--- src/rtl/qs_pkg.sv ---
// Shared quadrature definitions: Gray map from 2-bit state q to {A,B} and direction encodings.
// Latency: n/a (constants and a pure function).
// Backpressure: n/a.
// Used by both the quadrature generator and the quadrature decoder so both ends agree on phase order.
package qs_pkg;

   localparam logic DIR_FWD = 1'b1;
   localparam logic DIR_REV = 1'b0;

   // {A,B} per quadrature state; forward order is A rises, B rises, A falls, B falls.
   localparam logic [1:0] QUAD_GRAY [4] = '{2'b00, 2'b10, 2'b11, 2'b01};

   function automatic logic [1:0] quad_gray(input logic [1:0] q);
      return QUAD_GRAY[q];
   endfunction

endpackage

--- src/rtl/qs_dwell_timer.sv ---
// Saturating dwell counter: measures clocks since the last output edge, ready once MAX_COUNT is reached.
// Latency: clear takes effect on the next clock; ready is a registered-count compare.
// Backpressure: none; clear always wins over counting.
// Ports: clk, reset (sync, active-high, loads MAX_COUNT so the timer starts ready),
//        clear (restart from 0), ready (count has reached MAX_COUNT).
module qs_dwell_timer #(
   parameter int unsigned MAX_COUNT = 7
) (
   input  logic clk,
   input  logic reset,
   input  logic clear,
   output logic ready
);

   localparam int unsigned TW = (MAX_COUNT > 0) ? $clog2(MAX_COUNT + 1) : 1;
   localparam logic [TW-1:0] MAX_C = TW'(MAX_COUNT);

   logic [TW-1:0] count;

   always_ff @(posedge clk) begin
      if (reset) begin
         count <= MAX_C;
      end else if (clear) begin
         count <= '0;
      end else if (count != MAX_C) begin
         count <= count + TW'(1);
      end
   end

   // Count never exceeds MAX_C, so equality is the same as >=.
   assign ready = (count == MAX_C);

endmodule

--- src/rtl/quadrature_generator.sv ---
// Step/direction to two-phase quadrature converter with a signed pending-step queue and position counter.
// Latency: step rising edge sampled at clock k updates pending at k; phase edge at k+1 when the dwell timer is ready.
// Backpressure: none upstream; excess steps queue in pending, and steps beyond its range are dropped with sticky overflow.
// Ports: clk, reset (sync, active-high), step_in, dir_in (1=forward), enable (0 freezes outputs),
//        phaseA/phaseB (quadrature out), busy (steps queued), overflow (sticky drop flag), position (net edges).
module quadrature_generator
   import qs_pkg::*;
#(
   parameter int unsigned MIN_EDGE_CLKS = 8,
   parameter int unsigned PEND_W        = 4,
   parameter int unsigned POS_W         = 32
) (
   input  logic             clk,
   input  logic             reset,
   input  logic             step_in,
   input  logic             dir_in,
   input  logic             enable,
   output logic             phaseA,
   output logic             phaseB,
   output logic             busy,
   output logic             overflow,
   output logic [POS_W-1:0] position
);

   localparam int unsigned XW = PEND_W + 2;   // headroom for pending + d - e without wrap
   localparam int          PEND_MAX = 2 ** (PEND_W - 1) - 1;
   localparam logic signed [XW-1:0] LIM_P  = XW'(PEND_MAX);
   localparam logic signed [XW-1:0] LIM_N  = -LIM_P;
   localparam logic signed [XW-1:0] ONE_P  = XW'(1);
   localparam logic signed [XW-1:0] ONE_N  = XW'(-1);

   logic                     step_in_d;
   logic signed [PEND_W-1:0] pending;
   logic signed [PEND_W-1:0] pend_next;
   logic [1:0]               q;
   logic [1:0]               q_next;
   logic [1:0]               phase_ab;
   logic                     stp;
   logic                     emit;
   logic                     e_fwd;
   logic                     ready;
   logic                     drop;
   logic signed [XW-1:0]     p_ext;
   logic signed [XW-1:0]     d_ext;
   logic signed [XW-1:0]     e_ext;
   logic signed [XW-1:0]     sum_noin;
   logic signed [XW-1:0]     sum_all;

   qs_dwell_timer #(
      .MAX_COUNT (MIN_EDGE_CLKS - 1)
   ) u_dwell (
      .clk   (clk),
      .reset (reset),
      .clear (emit),
      .ready (ready)
   );

   always_comb begin
      stp      = step_in & ~step_in_d;
      emit     = enable & (pending != '0) & ready;
      // Emit direction follows the sign of the net queued steps.
      e_fwd    = ~pending[PEND_W-1];
      p_ext    = XW'(pending);
      d_ext    = '0;
      if (stp) begin
         d_ext = (dir_in == DIR_FWD) ? ONE_P : ONE_N;
      end
      e_ext    = '0;
      if (emit) begin
         e_ext = e_fwd ? ONE_P : ONE_N;
      end
      sum_noin = p_ext - e_ext;
      sum_all  = sum_noin + d_ext;
      // Only the incoming step can push past the range; an emit always moves toward zero.
      drop      = stp & ((sum_all > LIM_P) | (sum_all < LIM_N));
      pend_next = drop ? sum_noin[PEND_W-1:0] : sum_all[PEND_W-1:0];
      q_next    = q;
      if (emit) begin
         q_next = e_fwd ? (q + 2'd1) : (q - 2'd1);
      end
   end

   always_ff @(posedge clk) begin
      if (reset) begin
         // A step_in held high through reset must not count as a new step.
         step_in_d <= 1'b1;
         pending   <= '0;
         q         <= 2'd0;
         phase_ab  <= 2'b00;
         position  <= '0;
         overflow  <= 1'b0;
      end else begin
         step_in_d <= step_in;
         pending   <= pend_next;
         q         <= q_next;
         phase_ab  <= quad_gray(q_next);
         if (drop) begin
            overflow <= 1'b1;
         end
         if (emit) begin
            position <= e_fwd ? (position + POS_W'(1)) : (position - POS_W'(1));
         end
      end
   end

   assign phaseA = phase_ab[1];
   assign phaseB = phase_ab[0];
   assign busy   = (pending != '0);

endmodule

--- config.mk ---
export PLATFORM = asap7
export DESIGN_NAME = quadrature_generator
export DESIGN_NICKNAME = d
export VERILOG_FILES = /design/src/rtl/qs_pkg.sv /design/src/rtl/qs_dwell_timer.sv /design/src/rtl/quadrature_generator.sv
export SDC_FILE = /design/constraint.sdc
export NUM_CORES = 1
export LEC_CHECK = 0
export ABC_AREA = 1
export BUFFER_PORTS_ARGS = -buffer_cell BUFx2_ASAP7_75t_R
export CAP_MARGIN = 20
export CORE_UTILIZATION = 50
export CORNER = TC
export CTS_BUF_LIST = BUFx8_ASAP7_75t_R
export DETAILED_ROUTE_END_ITERATION = 8
export HOLD_SLACK_MARGIN = 3.0
export PLACE_DENSITY = 0.76
export SLEW_MARGIN = 0
export SYNTH_ARGS = -nofsm -noshare
export SYNTH_HDL_FRONTEND = slang
export SYNTH_SLANG_ARGS = --single-unit
--- constraint.sdc ---
# times in ps, capacitances in fF
create_clock -name clk -period 1475 [get_ports clk]
set_input_delay 73.75 -clock clk [delete_from_list [all_inputs] [get_ports clk]]
set_output_delay 73.75 -clock clk [all_outputs]
set_load 0.5 [all_outputs]
Word-level counts from Yosys, hierarchy flattened
Index checks and enable logic that the tools add are counted.
{ "totals": {"ff_bits": 45, "input_bits": 5, "out_inout_bits": 36} }
{ "op_classes": {"add_sub_neg": 7, "n_lt_le_gt_ge": 3, "n_eq_ne": 2, "muxes": 13, "n_bitwise": 7, "reduce_logical": 2} }
{ "op_table": {"columns": ["op", "count"], "rows": [
  ["$add 32x1->32 const B", 1],
  ["$mux 32", 1],
  ["$sub 32x1->32 const B", 1],
  ["$mux 6", 4],
  ["$mux 2", 4],
  ["$add 6x6->6", 1],
  ["$gt 6x4->1 const B", 1],
  ["$lt 6x4->1 const B", 1],
  ["$mux 3", 2],
  ["$sub 4x6->6", 1],
  ["$and 1x1->1", 4],
  ["$bmux 2 s2", 1],
  ["$mux 4", 1],
  ["$reduce_bool 4->1", 1],
  ["$add 3x1->3 const B", 1],
  ["$eq 3x3->1 const B", 1],
  ["$ge 3x3->1 const B", 1],
  ["$ne 3x3->1 const B", 1],
  ["$not 2->3", 1],
  ["$add 2x1->2 const B", 1],
  ["$reduce_bool 2->1", 1],
  ["$sub 2x1->2 const B", 1],
  ["$not 1->1", 1],
  ["$or 1x1->1", 1]
]} }

Logic depth before layout (Yosys ltp)
Gate-level depths: netlist of run 1.
{ "logic_depth": {"ltp_word": 10, "ltp_mapped": 16, "ltp_nobuf": 16} }

By module
From an unflattened synthesis of run 1, not the netlist that was laid out.
{ "hier_totals": {"hier_cells": 514, "area_unflattened_um2": 58.626} }
{ "modules_own_cells": {"columns": ["mod", "n_inst", "cells_per_inst", "area_each_um2"], "rows": [
  ["quadrature_generator", 1, 499, 56.439],
  ["qs_dwell_timer", 1, 15, 2.187]
]} }

Worst setup path before layout of run 1
OpenSTA, ideal clock, no wires.
{ "synth_path": {"path_type": "register to register", "startpoint": "reg pending[3]", "endpoint": "reg pending[1]", "setup_ps": 21.2, "arrival_time_ps": 485.3, "required_time_ps": 1453.8, "slack_ps": 968.5, "stages_incl_launch_ff": 15, "path_buffers": 3, "synth_period_minus_slack_ps": 506.5, "path_cell_list": "DFFHQNx1 -> BUFx6f -> BUFx3 -> BUFx2 -> NOR2x1 -> FAx1 -> INVx1 -> FAx1 -> FAx1 -> INVx1 -> FAx1 -> AO21x1 -> AOI21x1 -> NAND2x1 -> AOI21x1"} }
{ "synth_between": {"elab_chain_cells": 10, "elab_cells_between_ends": 12, "classes_between": "2 x add/sub; 2 x order compare; 3 x mux; 4 x bitwise; 1 x reduce/logical"} }
{ "synth_rtl": {"columns": ["element", "line_no", "source"], "rows": [
  ["start, declared", "quadrature_generator.sv:33", "logic signed [PEND_W-1:0] pending;"],
  ["start signal, assigned", "quadrature_generator.sv:94", "pending <= pend_next;"],
  ["$reduce_bool 4->1", "quadrature_generator.sv:60", "emit = enable & (pending != '0) & ready;"],
  ["$and 1x1->1 (2 in a row)", "quadrature_generator.sv:60", null],
  ["$mux 6", "quadrature_generator.sv:69", "if (emit) begin"],
  ["$sub 4x6->6 *", "quadrature_generator.sv:72", "sum_noin = p_ext - e_ext;"],
  ["$add 6x6->6", "quadrature_generator.sv:73", "sum_all = sum_noin + d_ext;"],
  ["$gt 6x4->1 / $lt 6x4->1 (equally long branches)", "quadrature_generator.sv:75", "drop = stp & ((sum_all > LIM_P) | (sum_all < LIM_N));"],
  ["$or 1x1->1", "quadrature_generator.sv:75", null],
  ["$and 1x1->1", "quadrature_generator.sv:75", null],
  ["$mux 4 *", "quadrature_generator.sv:76", "pend_next = drop ? sum_noin[PEND_W-1:0] : sum_all[PEND_W-1:0];"]
]} }
Every way passes the cells marked *; elsewhere a longest branch is shown, timed or not.
A chain may end at the register's enable or synchronous reset.

Worst setup path after layout of run 1
{ "layout_path": {"startpoint": "reg u_dwell.count[0]", "endpoint": "reg pending[2]"} }
{ "layout_between": {"elab_chain_cells": 9, "elab_cells_between_ends": 10, "classes_between": "2 x add/sub; 2 x order compare; 1 x eq/ne; 2 x mux; 3 x bitwise"} }
{ "layout_rtl": {"columns": ["element", "line_no", "source"], "rows": [
  ["start, declared", "qs_dwell_timer.sv:18", "logic [TW-1:0] count;"],
  ["start signal, assigned", "qs_dwell_timer.sv:26", "count <= count + TW'(1);"],
  ["$eq 3x3->1 *", "qs_dwell_timer.sv:31", "assign ready = (count == MAX_C);"],
  ["$and 1x1->1 *", "quadrature_generator.sv:60", null],
  ["$mux 6 *", "quadrature_generator.sv:69", null],
  ["$sub 4x6->6 *", "quadrature_generator.sv:72", null],
  ["$add 6x6->6", "quadrature_generator.sv:73", null],
  ["$gt 6x4->1 / $lt 6x4->1 (equally long branches)", "quadrature_generator.sv:75", null],
  ["$or 1x1->1", "quadrature_generator.sv:75", null],
  ["$and 1x1->1", "quadrature_generator.sv:75", null],
  ["$mux 4 *", "quadrature_generator.sv:76", null]
]} }
Marked as above.

==> results of run 1 <==
==> synth_stat cells <==
| library cell | n | area share, % |
|---|---|---|
| INVx1 | 107 | 7.9 |
| OA21x2 | 80 | 14 |
| XOR2x2 | 46 | 12 |
| DFFHQNx1 | 44 | 22 |
| AOI21x1 | 31 | 6.1 |
| NOR2x1 | 31 | 4.6 |
| AO21x1 | 29 | 4.3 |
| NAND2x1 | 29 | 4.3 |
| OAI21x1 | 24 | 4.7 |
| XNOR2x2 | 22 | 6.0 |
| AND2x2 | 18 | 2.7 |
| BUFx2 | 12 | 1.5 |
| FAx1 | 5 | 1.7 |
| NAND3x1 | 5 | 1.4 |
| OR2x2 | 4 | 0.59 |
| OR3x1 | 4 | 0.59 |
| AND3x1 | 3 | 0.44 |
| BUFx3 | 3 | 0.44 |
| AND2x4 | 2 | 0.49 |
| BUFx6f | 2 | 0.49 |
| NOR2x2 | 2 | 0.49 |
| XNOR2x1 | 2 | 0.59 |
| XOR2x1 | 2 | 0.59 |
| AND3x4 | 1 | 0.35 |
| AND4x2 | 1 | 0.20 |
| BUFx12f | 1 | 0.44 |
| INVx2 | 1 | 0.099 |
| NAND2x2 | 1 | 0.25 |
| NOR3x1 | 1 | 0.27 |
| OA211x2 | 1 | 0.20 |
| OA22x2 | 1 | 0.25 |
==> worst register-to-register path, delay by kind of cell (launching register included) <==
family / cells / stage delay [ps]
AO/OA/AOI/OAI: 3 / 80
buffers and inverters: 3 / 62
adder cells (fa/ha/maj): 4 / 180
AND/OR/NAND/NOR: 5 / 202
flip-flops: 1 / 60
==> final timing paths <==
| path | endpoint | depth (start not counted) |
|---|---|---|
| hold reg to reg | position[1] | 1 |
| setup / recovery | pending[2] | 15 |
| hold / removal | step_in_d | 2 |
| setup reg to reg | pending[2] | 15 |
==> cell families after synthesis <==
| group | count (synthesis) | share of synthesized area (%) |
|---|---|---|
| compound gates | 166 | 29.42 |
| buf+inv | 126 | 10.89 |
| simple gates | 102 | 16.59 |
| xor+xnor | 72 | 19.65 |
| flops | 44 | 21.72 |
| fa+ha+maj | 5 | 1.728 |
==> metrics by stage <==
step	hold slack [ps]	worst slack, ps
finish	47.81	876.7
CTS	47.72	880.4
global placement	59.22	886.3
detailed placement	59.78	872.4
floorplan	57.73	968.5
global route	47.40	855.3
==> sequential cells by signal, indices dropped and copies added (netlist names) <==
signal,cells
phase_ab,2
q,1
u_dwell.count,3
position,32
pending,4
overflow,1
step_in_d,1
==> metal layers <==
layer  part of all wire (%)  up-vias
M2                       41     2140
M1                        -     1645
M6                        0        0
M7                        0        -
M4                      5.9       29
M3                       50      133
M5                      2.9        0
==> layout make-up <==
cell class | count | area (µm²) | area share, %
multi-input cells | 345 | 39.80 | 62.30
repair buffers | 41 | 3.003 | 4.701
clock buffers | 6 | 1.050 | 1.643
well taps | 78 | 2.274 | 3.560
clock inverters | 2 | 0.1750 | 0.2738
flip-flops and latches | 44 | 12.85 | 20.10
inverters | 108 | 4.739 | 7.417
==> layout by cell type (no fill, tap or decap) <==
master,netlist,final
XNOR2x1,2,2
XOR2x1,2,2
XOR2x2,46,46
BUFx2,12,40
INVx1,107,107
NAND2x2,1,1
AO21x1,29,29
OR2x2,4,4
NAND3x1,5,5
OR3x1,4,4
BUFx8,0,6
NOR2x1,31,31
OAI21x1,24,24
AOI21x1,31,31
AND3x1,3,3
INVx3,0,1
AND4x2,1,1
INVx5,0,1
NOR2x2,2,2
OA21x2,80,80
AND2x4,2,2
NOR3x1,1,1
AND2x2,18,18
AND3x4,1,1
INVx2,1,1
DFFHQNx2,0,1
DFFHQNx1,44,43
FAx1,5,5
NAND2x1,29,29
OA22x2,1,1
XNOR2x2,22,22
BUFx3,3,1
OA211x2,1,1
==> where the power goes <==
group | total [mW] | internal (mW) | switching [mW]
clock | 0.0277 | 0.0145 | 0.0132
sequential | 0.0700 | 0.0592 | 0.0108
combinational | 0.136 | 0.0701 | 0.0658
==> qor.csv, run 1 <==
stage,metric,value,unit
status,status,"complete, no violations",
placement,Placement Cell Area,62.66,µm²
clock_network,"Reg clk slew, reported paths",19,ps
clock_network,Clock Tree Buf Depth,2,
worst_setup_path,CP Launch Type,register,
floorplan,die area,165.6,µm²
floorplan,Std-Cell Core Area,113.7,µm²
worst_setup_path,CP Capture Type,register,
power,total design power,0.2337,mW
placement,Final HPWL DP,763.7,µm
finish,fin util,56.18,%
floorplan,die height,12.87,µm
clock_network,Post-CTS Resized,0,
clock_network,clock root buffer,BUFx8,
global_route,All-Layer GR Usage,7.948,%
synth,Syn Area/Cell,0.1147,µm²
synth,Synth Register Bits,44,
clock_network,total CTS buffers,5,
finish,final cell count without fillers,624,
detailed_routing,M3 WL post-DR,508,µm
worst_setup_path,reg2reg start,u_dwell.count[0],
worst_hold_path,Hold Startpoint,step_in,
worst_setup_path,CP Cell Sequence,INVx1 -> NAND2x1 -> OR3x1 -> NOR2x2 -> AND2x4 -> FAx1 -> INVx1 -> FAx1 -> FAx1 -> INVx1 -> FAx1 -> AO21x1 -> AOI21x1 -> NAND2x1 -> AOI21x1,
detailed_routing,TritonRoute pass-1 iters,2,
worst_setup_path,Crit Path Class,reg -> reg,
sta,clk_skew,3.338,ps
sta,final slew viol count,0,
floorplan,# rows,39,
global_route,M2 Use GR,17.38,%
worst_setup_path,worst-path fanout max,36,
detailed_routing,drc violations,0,
sta,RSZ-0062 raised after global routing,no,
global_route,largest net degree at the start of global routing,44,
sta,Final Cycle Share,40.56,%
global_route,GR Overflow Total,0,
clock_network,CTS Sinks,44,
detailed_routing,drt wl/cell,1.622,µm
worst_setup_path,WP data required,1512,ps
worst_setup_path,crit path launch,u_dwell.count[0],
detailed_routing,Routed Antenna Nets,0,
synth,Cell variety after synth,31,
synth,register area share after synthesis,21.72,%
worst_hold_path,path type of the worst min-delay path,in -> reg,
detailed_routing,via count,3947,
worst_setup_path,CP bufs+invs,3,
global_route,first-pass GRT wire length,1741,µm
worst_setup_path,highest cell delay on the worst timing path,74,ps
worst_setup_path,crit path max-delay cell type,NOR2x2,
floorplan,Starting Density,51.94,%
synth,syn_nets,525,
sta,Final setup viols,0,
synth,Syn Inst Count,515,
detailed_routing,via/cell ratio,6.325,
placement,GPL Wtd Cong,0.5361,
placement,number of I/O port buffers,40,
power,Pleak,62.89,nW
finish,Synth-to-Final Area Change,8.170,%
sta,Max Clk Rate,1671,MHz
floorplan,Die X,12.87,µm
finish,fill count,621,
worst_setup_path,top cell family by delay on the critical path,simple AND/OR/NAND/NOR gates,
worst_setup_path,Reg2Reg Setup Slack,877,ps
clock_network,postcts setup bufs,0,
sta,Worst-Margin Slew,277.4,ps
clock_network,Worst-Skew Late Latency,51,ps
sta,worst rel slew slack,13.30,%
global_route,grt peak-use layer,M2,
clock_network,CTS tree,done,
clock_network,CTS Hold Bufs,0,
worst_setup_path,crit path DAT,636,ps
sta,final setup TNS,0,ps
power,worst vdd ir,1.311,mV
finish,Final #Nets,555,
placement,Inst Count DP,616,
floorplan,Top Ports,41,
global_route,M3 Use GR,16.42,%
finish,antenna cells,0,
synth,Synth Cell Area,59.06,µm²
power,pwr dens,3658,mW/mm²
worst_setup_path,Crit path top cell by count,FAx1,
run,max_cap viols,0,
global_route,vias in the first global route,3959,
detailed_routing,detailed router's first-iteration violation count,30,
global_route,M4 Use GR,2.320,%
sta,min Tclk post-route,598.3,ps
clock_network,H-tree depth,2,
detailed_routing,M4 WL,60,µm
finish,fin area,63.89,µm²
detailed_routing,DRT M2 WL,414,µm
detailed_routing,total wire length,1012,µm
finish,layout cell share with drive strength beyond 1,42.12,%
synth,synth warn,1,
sta,"Hold Violations, Final",0,
No activity file was read; power rests on OpenSTA's default activity.
==> inputs of run 2 (changes only) <==
--- a/config.mk
+++ b/config.mk
@@ -5,7 +5,7 @@
 export SDC_FILE = /design/constraint.sdc
 export NUM_CORES = 1
 export LEC_CHECK = 0
-export ABC_AREA = 1
+export ABC_AREA = 0
 export BUFFER_PORTS_ARGS = -buffer_cell BUFx2_ASAP7_75t_R
 export CAP_MARGIN = 20
 export CORE_UTILIZATION = 50
@@ -13,7 +13,7 @@
 export CTS_BUF_LIST = BUFx8_ASAP7_75t_R
 export DETAILED_ROUTE_END_ITERATION = 8
 export HOLD_SLACK_MARGIN = 3.0
-export PLACE_DENSITY = 0.76
+export PLACE_DENSITY = 0.79
 export SLEW_MARGIN = 0
 export SYNTH_ARGS = -nofsm -noshare
 export SYNTH_HDL_FRONTEND = slang
==> constraint.sdc (replaced) <==
# times in ps, capacitances in fF
create_clock -name clk -period 548 [get_ports clk]
set_input_delay 27.4 -clock clk [delete_from_list [all_inputs] [get_ports clk]]
set_output_delay 27.4 -clock clk [all_outputs]
set_load 0.5 [all_outputs]
==> run 2 against run 1 <==
  * Critical path depth unchanged
  * Clock skew down 0.59 ps
  * Synthesized cell count is 17% lower
  * Via count down 3.1%
  * Worst hold slack worse by 42 ps
==> qor.csv, run 2 <==
stage,metric,value,unit,change
clock_network,CTS Hold Bufs,0,,unchanged
worst_setup_path,worst-path fanout max,6,,-83%
worst_hold_path,hold-critical path depth,2,,unchanged
worst_setup_path,Reg2Reg Setup Slack,20,ps,-857 ps
worst_setup_path,critical register-to-register path endpoint,pending[0],,
worst_setup_path,CP Cell Sequence,OR4x2 -> NOR2x1 -> AND2x4 -> FAx1 -> INVx1 -> FAx1 -> FAx1 -> INVx1 -> FAx1 -> INVx1 -> OA211x2 -> OAI21x1 -> AND3x1 -> XNOR2x2 -> NOR2x1,,
global_route,M2 Use GR,17.75,%,+0.37 points
finish,Synth-to-Final Area Change,8.001,%,
worst_hold_path,Hold Startpoint,reset,,
synth,dominant synthesized flop cell,DFFHQNx1,,
worst_setup_path,CP bufs+invs,3,,unchanged
global_route,first-pass GRT wire length,1609,µm,-7.6%
floorplan,Std-Cell Core Area,97.10,µm²,-15%
global_route,M3 Use GR,17.77,%,+1.3 points
floorplan,Top Ports,41,,unchanged
sta,Max Clk Rate,1894,MHz,+13%
finish,Top reg by flops,position,,
clock_network,Worst-Skew Late Latency,49,ps,-2 ps
worst_setup_path,R2R depth,15,,unchanged
clock_network,CTS Sinks,44,,unchanged
synth,synth warn,1,,unchanged
placement,number of I/O port buffers,40,,unchanged
power,worst vdd ir,2.429,mV,+85%
worst_setup_path,reg2reg start,u_dwell.count[2],,
floorplan,# rows,36,,-7.7%
clock_network,CTS tree,done,,
sta,clk_skew,2.750,ps,-0.5873 ps
synth,Yosys top cell area share,25.42,%,+3.7 points
finish,max reg flops,32,,unchanged
power,Pleak,55.02,nW,-13%
worst_setup_path,CP Launch Type,register,,
synth,"area leader, netlist",DFFHQNx1,,
detailed_routing,via/cell ratio,7.372,,+17%
status,status,"complete, no violations",,
finish,most frequent cells in the layout,"INVx1 (54), DFFHQNx1 (44), BUFx2 (40)",,
worst_hold_path,path type of the worst min-delay path,in -> reg,,
clock_network,"Reg clk slew, reported paths",18,ps,about the same
sta,final slew viol count,0,,unchanged
worst_setup_path,top cell family by delay on the critical path,adder cells,,
synth,Syn Area/Cell,0.1185,µm²,+3.3%
placement,Placement Setup Slack,7.223,ps,-865.2 ps
global_route,vias in the first global route,3677,,-7.1%
sta,worst rel slew slack,19.14,%,+5.8 points
finish,fin util,56.14,%,about the same
sta,hold_ws,6.271,ps,-41.54 ps
sta,Final setup viols,0,,unchanged
floorplan,die height,12.05,µm,-6.4%
placement,Placement Cell Area,53.28,µm²,-15%
placement,Inst Count DP,509,,-17%
synth,register area share after synthesis,25.42,%,+3.7 points
worst_setup_path,highest cell delay on the worst timing path,60,ps,-14 ps
power,pwr dens,6719,mW/mm²,+84%
worst_setup_path,Crit path top cell by count,FAx1,,
synth,Cell variety after synth,38,,+23%
power,total design power,0.3663,mW,+57%
clock_network,clock root buffer,BUFx8,,
synth,most common cell in the netlist,INVx1,,
sta,fin worst setup slack,20.13,ps,-856.6 ps
floorplan,die area,145.1,µm²,-12%
detailed_routing,Routed Antenna Nets,0,,unchanged
synth,Synth async-reset ratio,0,%,unchanged
worst_hold_path,WHS Endpoint,overflow,,
detailed_routing,total wire length,970,µm,-4.2%
global_route,GR Overflow Total,0,,unchanged
synth,"top cells by count, synth","INVx1 (53), DFFHQNx1 (44), AND3x1 (31), XNOR2x2 (28), AND2x2 (25)",,
synth,Synth Register Bits,44,,unchanged
finish,top flop regs,"position: 32 flops, pending: 4 flops, u_dwell.count: 3 flops",,
sta,min Tclk post-route,527.9,ps,-70.45 ps
sta,Worst-Margin Slew,258.7,ps,-18.70 ps
floorplan,Starting Density,51.98,%,about the same
clock_network,total CTS buffers,5,,unchanged
finish,antenna cells,0,,unchanged
detailed_routing,detailed router's first-iteration violation count,138,,+360%
clock_network,H-tree depth,2,,unchanged
synth,Synth Cell Area,50.48,µm²,-15%
synth,Area contributors post-synth,"DFFHQNx1 (25%), XNOR2x2 (8.9%), AND3x1 (5.4%)",,
finish,"most common cell after layout, fill and taps aside",INVx1,,
synth,syn_nets,436,,-17%
placement,Final HPWL DP,687.2,µm,-10%
worst_setup_path,crit path DAT,567,ps,-69 ps
detailed_routing,TritonRoute pass-1 iters,4,,+2
placement,GPL Wtd Cong,0.5395,,+0.63%
detailed_routing,drc violations,0,,unchanged
synth,Syn Inst Count,426,,-17%
worst_setup_path,crit path max-delay cell type,OR4x2,,
finish,Final #Nets,456,,-18%
finish,layout cell share with drive strength beyond 1,35.12,%,-7.0 points
run,max_cap viols,0,,unchanged
sta,Final Cycle Share,96.33,%,+56 points
clock_network,Clock Tree Buf Depth,2,,unchanged
global_route,grt peak-use layer,M3,,
detailed_routing,drt wl/cell,1.869,µm,+15%
worst_setup_path,Crit Path Class,reg -> reg,,
global_route,M4 Use GR,1.520,%,-0.80 points
worst_setup_path,CP Capture Type,register,,
worst_setup_path,WP data required,587,ps,-926 ps
floorplan,Die X,12.05,µm,-6.4%
global_route,All-Layer GR Usage,8.058,%,+0.11 points
sta,final setup TNS,0,ps,unchanged
global_route,largest net degree at the start of global routing,45,,+2.3%
detailed_routing,via count,3826,,-3.1%
finish,fin area,54.51,µm²,-15%
sta,"Hold Violations, Final",0,,unchanged
finish,final cell count without fillers,519,,-17%
-- run 2: changes by cell type in the layout (fill, tap and decap cells not counted), moves of 17 or more --
cell and change:
AND3x1 +28, AOI21x1 -27, INVx1 -53, NOR2x1 -17, OA21x2 -62, OR5x1 +20
XOR2x2 -46
-- run 2: logic make-up (layout without fill, tap and decap cells) --
| group | count (synthesis) | in the layout | synth area share [%] |
|---|---|---|---|
| DFF | 44 | 44 | 25.42 |
| and+or+nand+nor | 174 | 174 | 33.59 |
| AOI/OAI and AO/OA | 78 | 78 | 17.39 |
| adders and majority gates | 5 | 5 | 2.022 |
| buffers and inverters | 92 | 113 | 10.95 |
| xor gates and xnor gates | 33 | 33 | 10.63 |
-- run 2: worst max-delay path by stage --
stage | start | end | slack (ps) | depth (start not counted)
floorplan | pending[3] | pending[0] | -15 | 18
global placement | u_dwell.count[2] | pending[0] | 21 | 15
detailed placement | u_dwell.count[2] | pending[0] | 7 | 15
CTS | u_dwell.count[2] | pending[0] | 10 | 15
global route | u_dwell.count[2] | pending[2] | -0.5 | 15
finish | u_dwell.count[2] | pending[0] | 20 | 15
-- run 2: power by group --
part	switching [mW]	total [mW]	leakage [nW]	internal, mW
Clock	0.0342	0.0669	1.35	0.0327
Combinational	0.0859	0.167	44.0	0.0808
Sequential	0.0148	0.133	9.68	0.118
Total	0.135	0.366	55.0	0.231
-- run 2: per-layer routing --
| metal | vias to the layer above | wire, µm |
|---|---|---|
| M2 | 2070 | 357 |
| M6 | 0 | 0 |
| M1 | 1503 | - |
| M3 | 220 | 512 |
| M7 | - | 0 |
| M4 | 33 | 78 |
| M5 | 0 | 22 |
-- run 2: final cells by class --
type,count,area (µm²)
fillers,538,42.59
multi-input cells,290,32.19
flip-flops and latches,44,12.83
repair buffers,49,3.762
inverters,56,2.581
well taps,72,2.100
clock buffers,5,0.8748
clock inverters,3,0.1750
-- run 2: worst reg2reg max path: stages (launching register included) --
cell and delay [ps]:
DFFHQNx1 59, OR4x2 60, NOR2x1 27, AND2x4 26, FAx1 49, INVx1 25
FAx1 36, FAx1 25, INVx1 20, FAx1 51, INVx1 18, OA211x2 35
OAI21x1 11, AND3x1 29, XNOR2x2 37, NOR2x1 9
-- run 2: repair_timing --
item,in CTS,in global routing
resized for setup,0,1
setup buffers,0,2
setup endpoints to repair,0,3
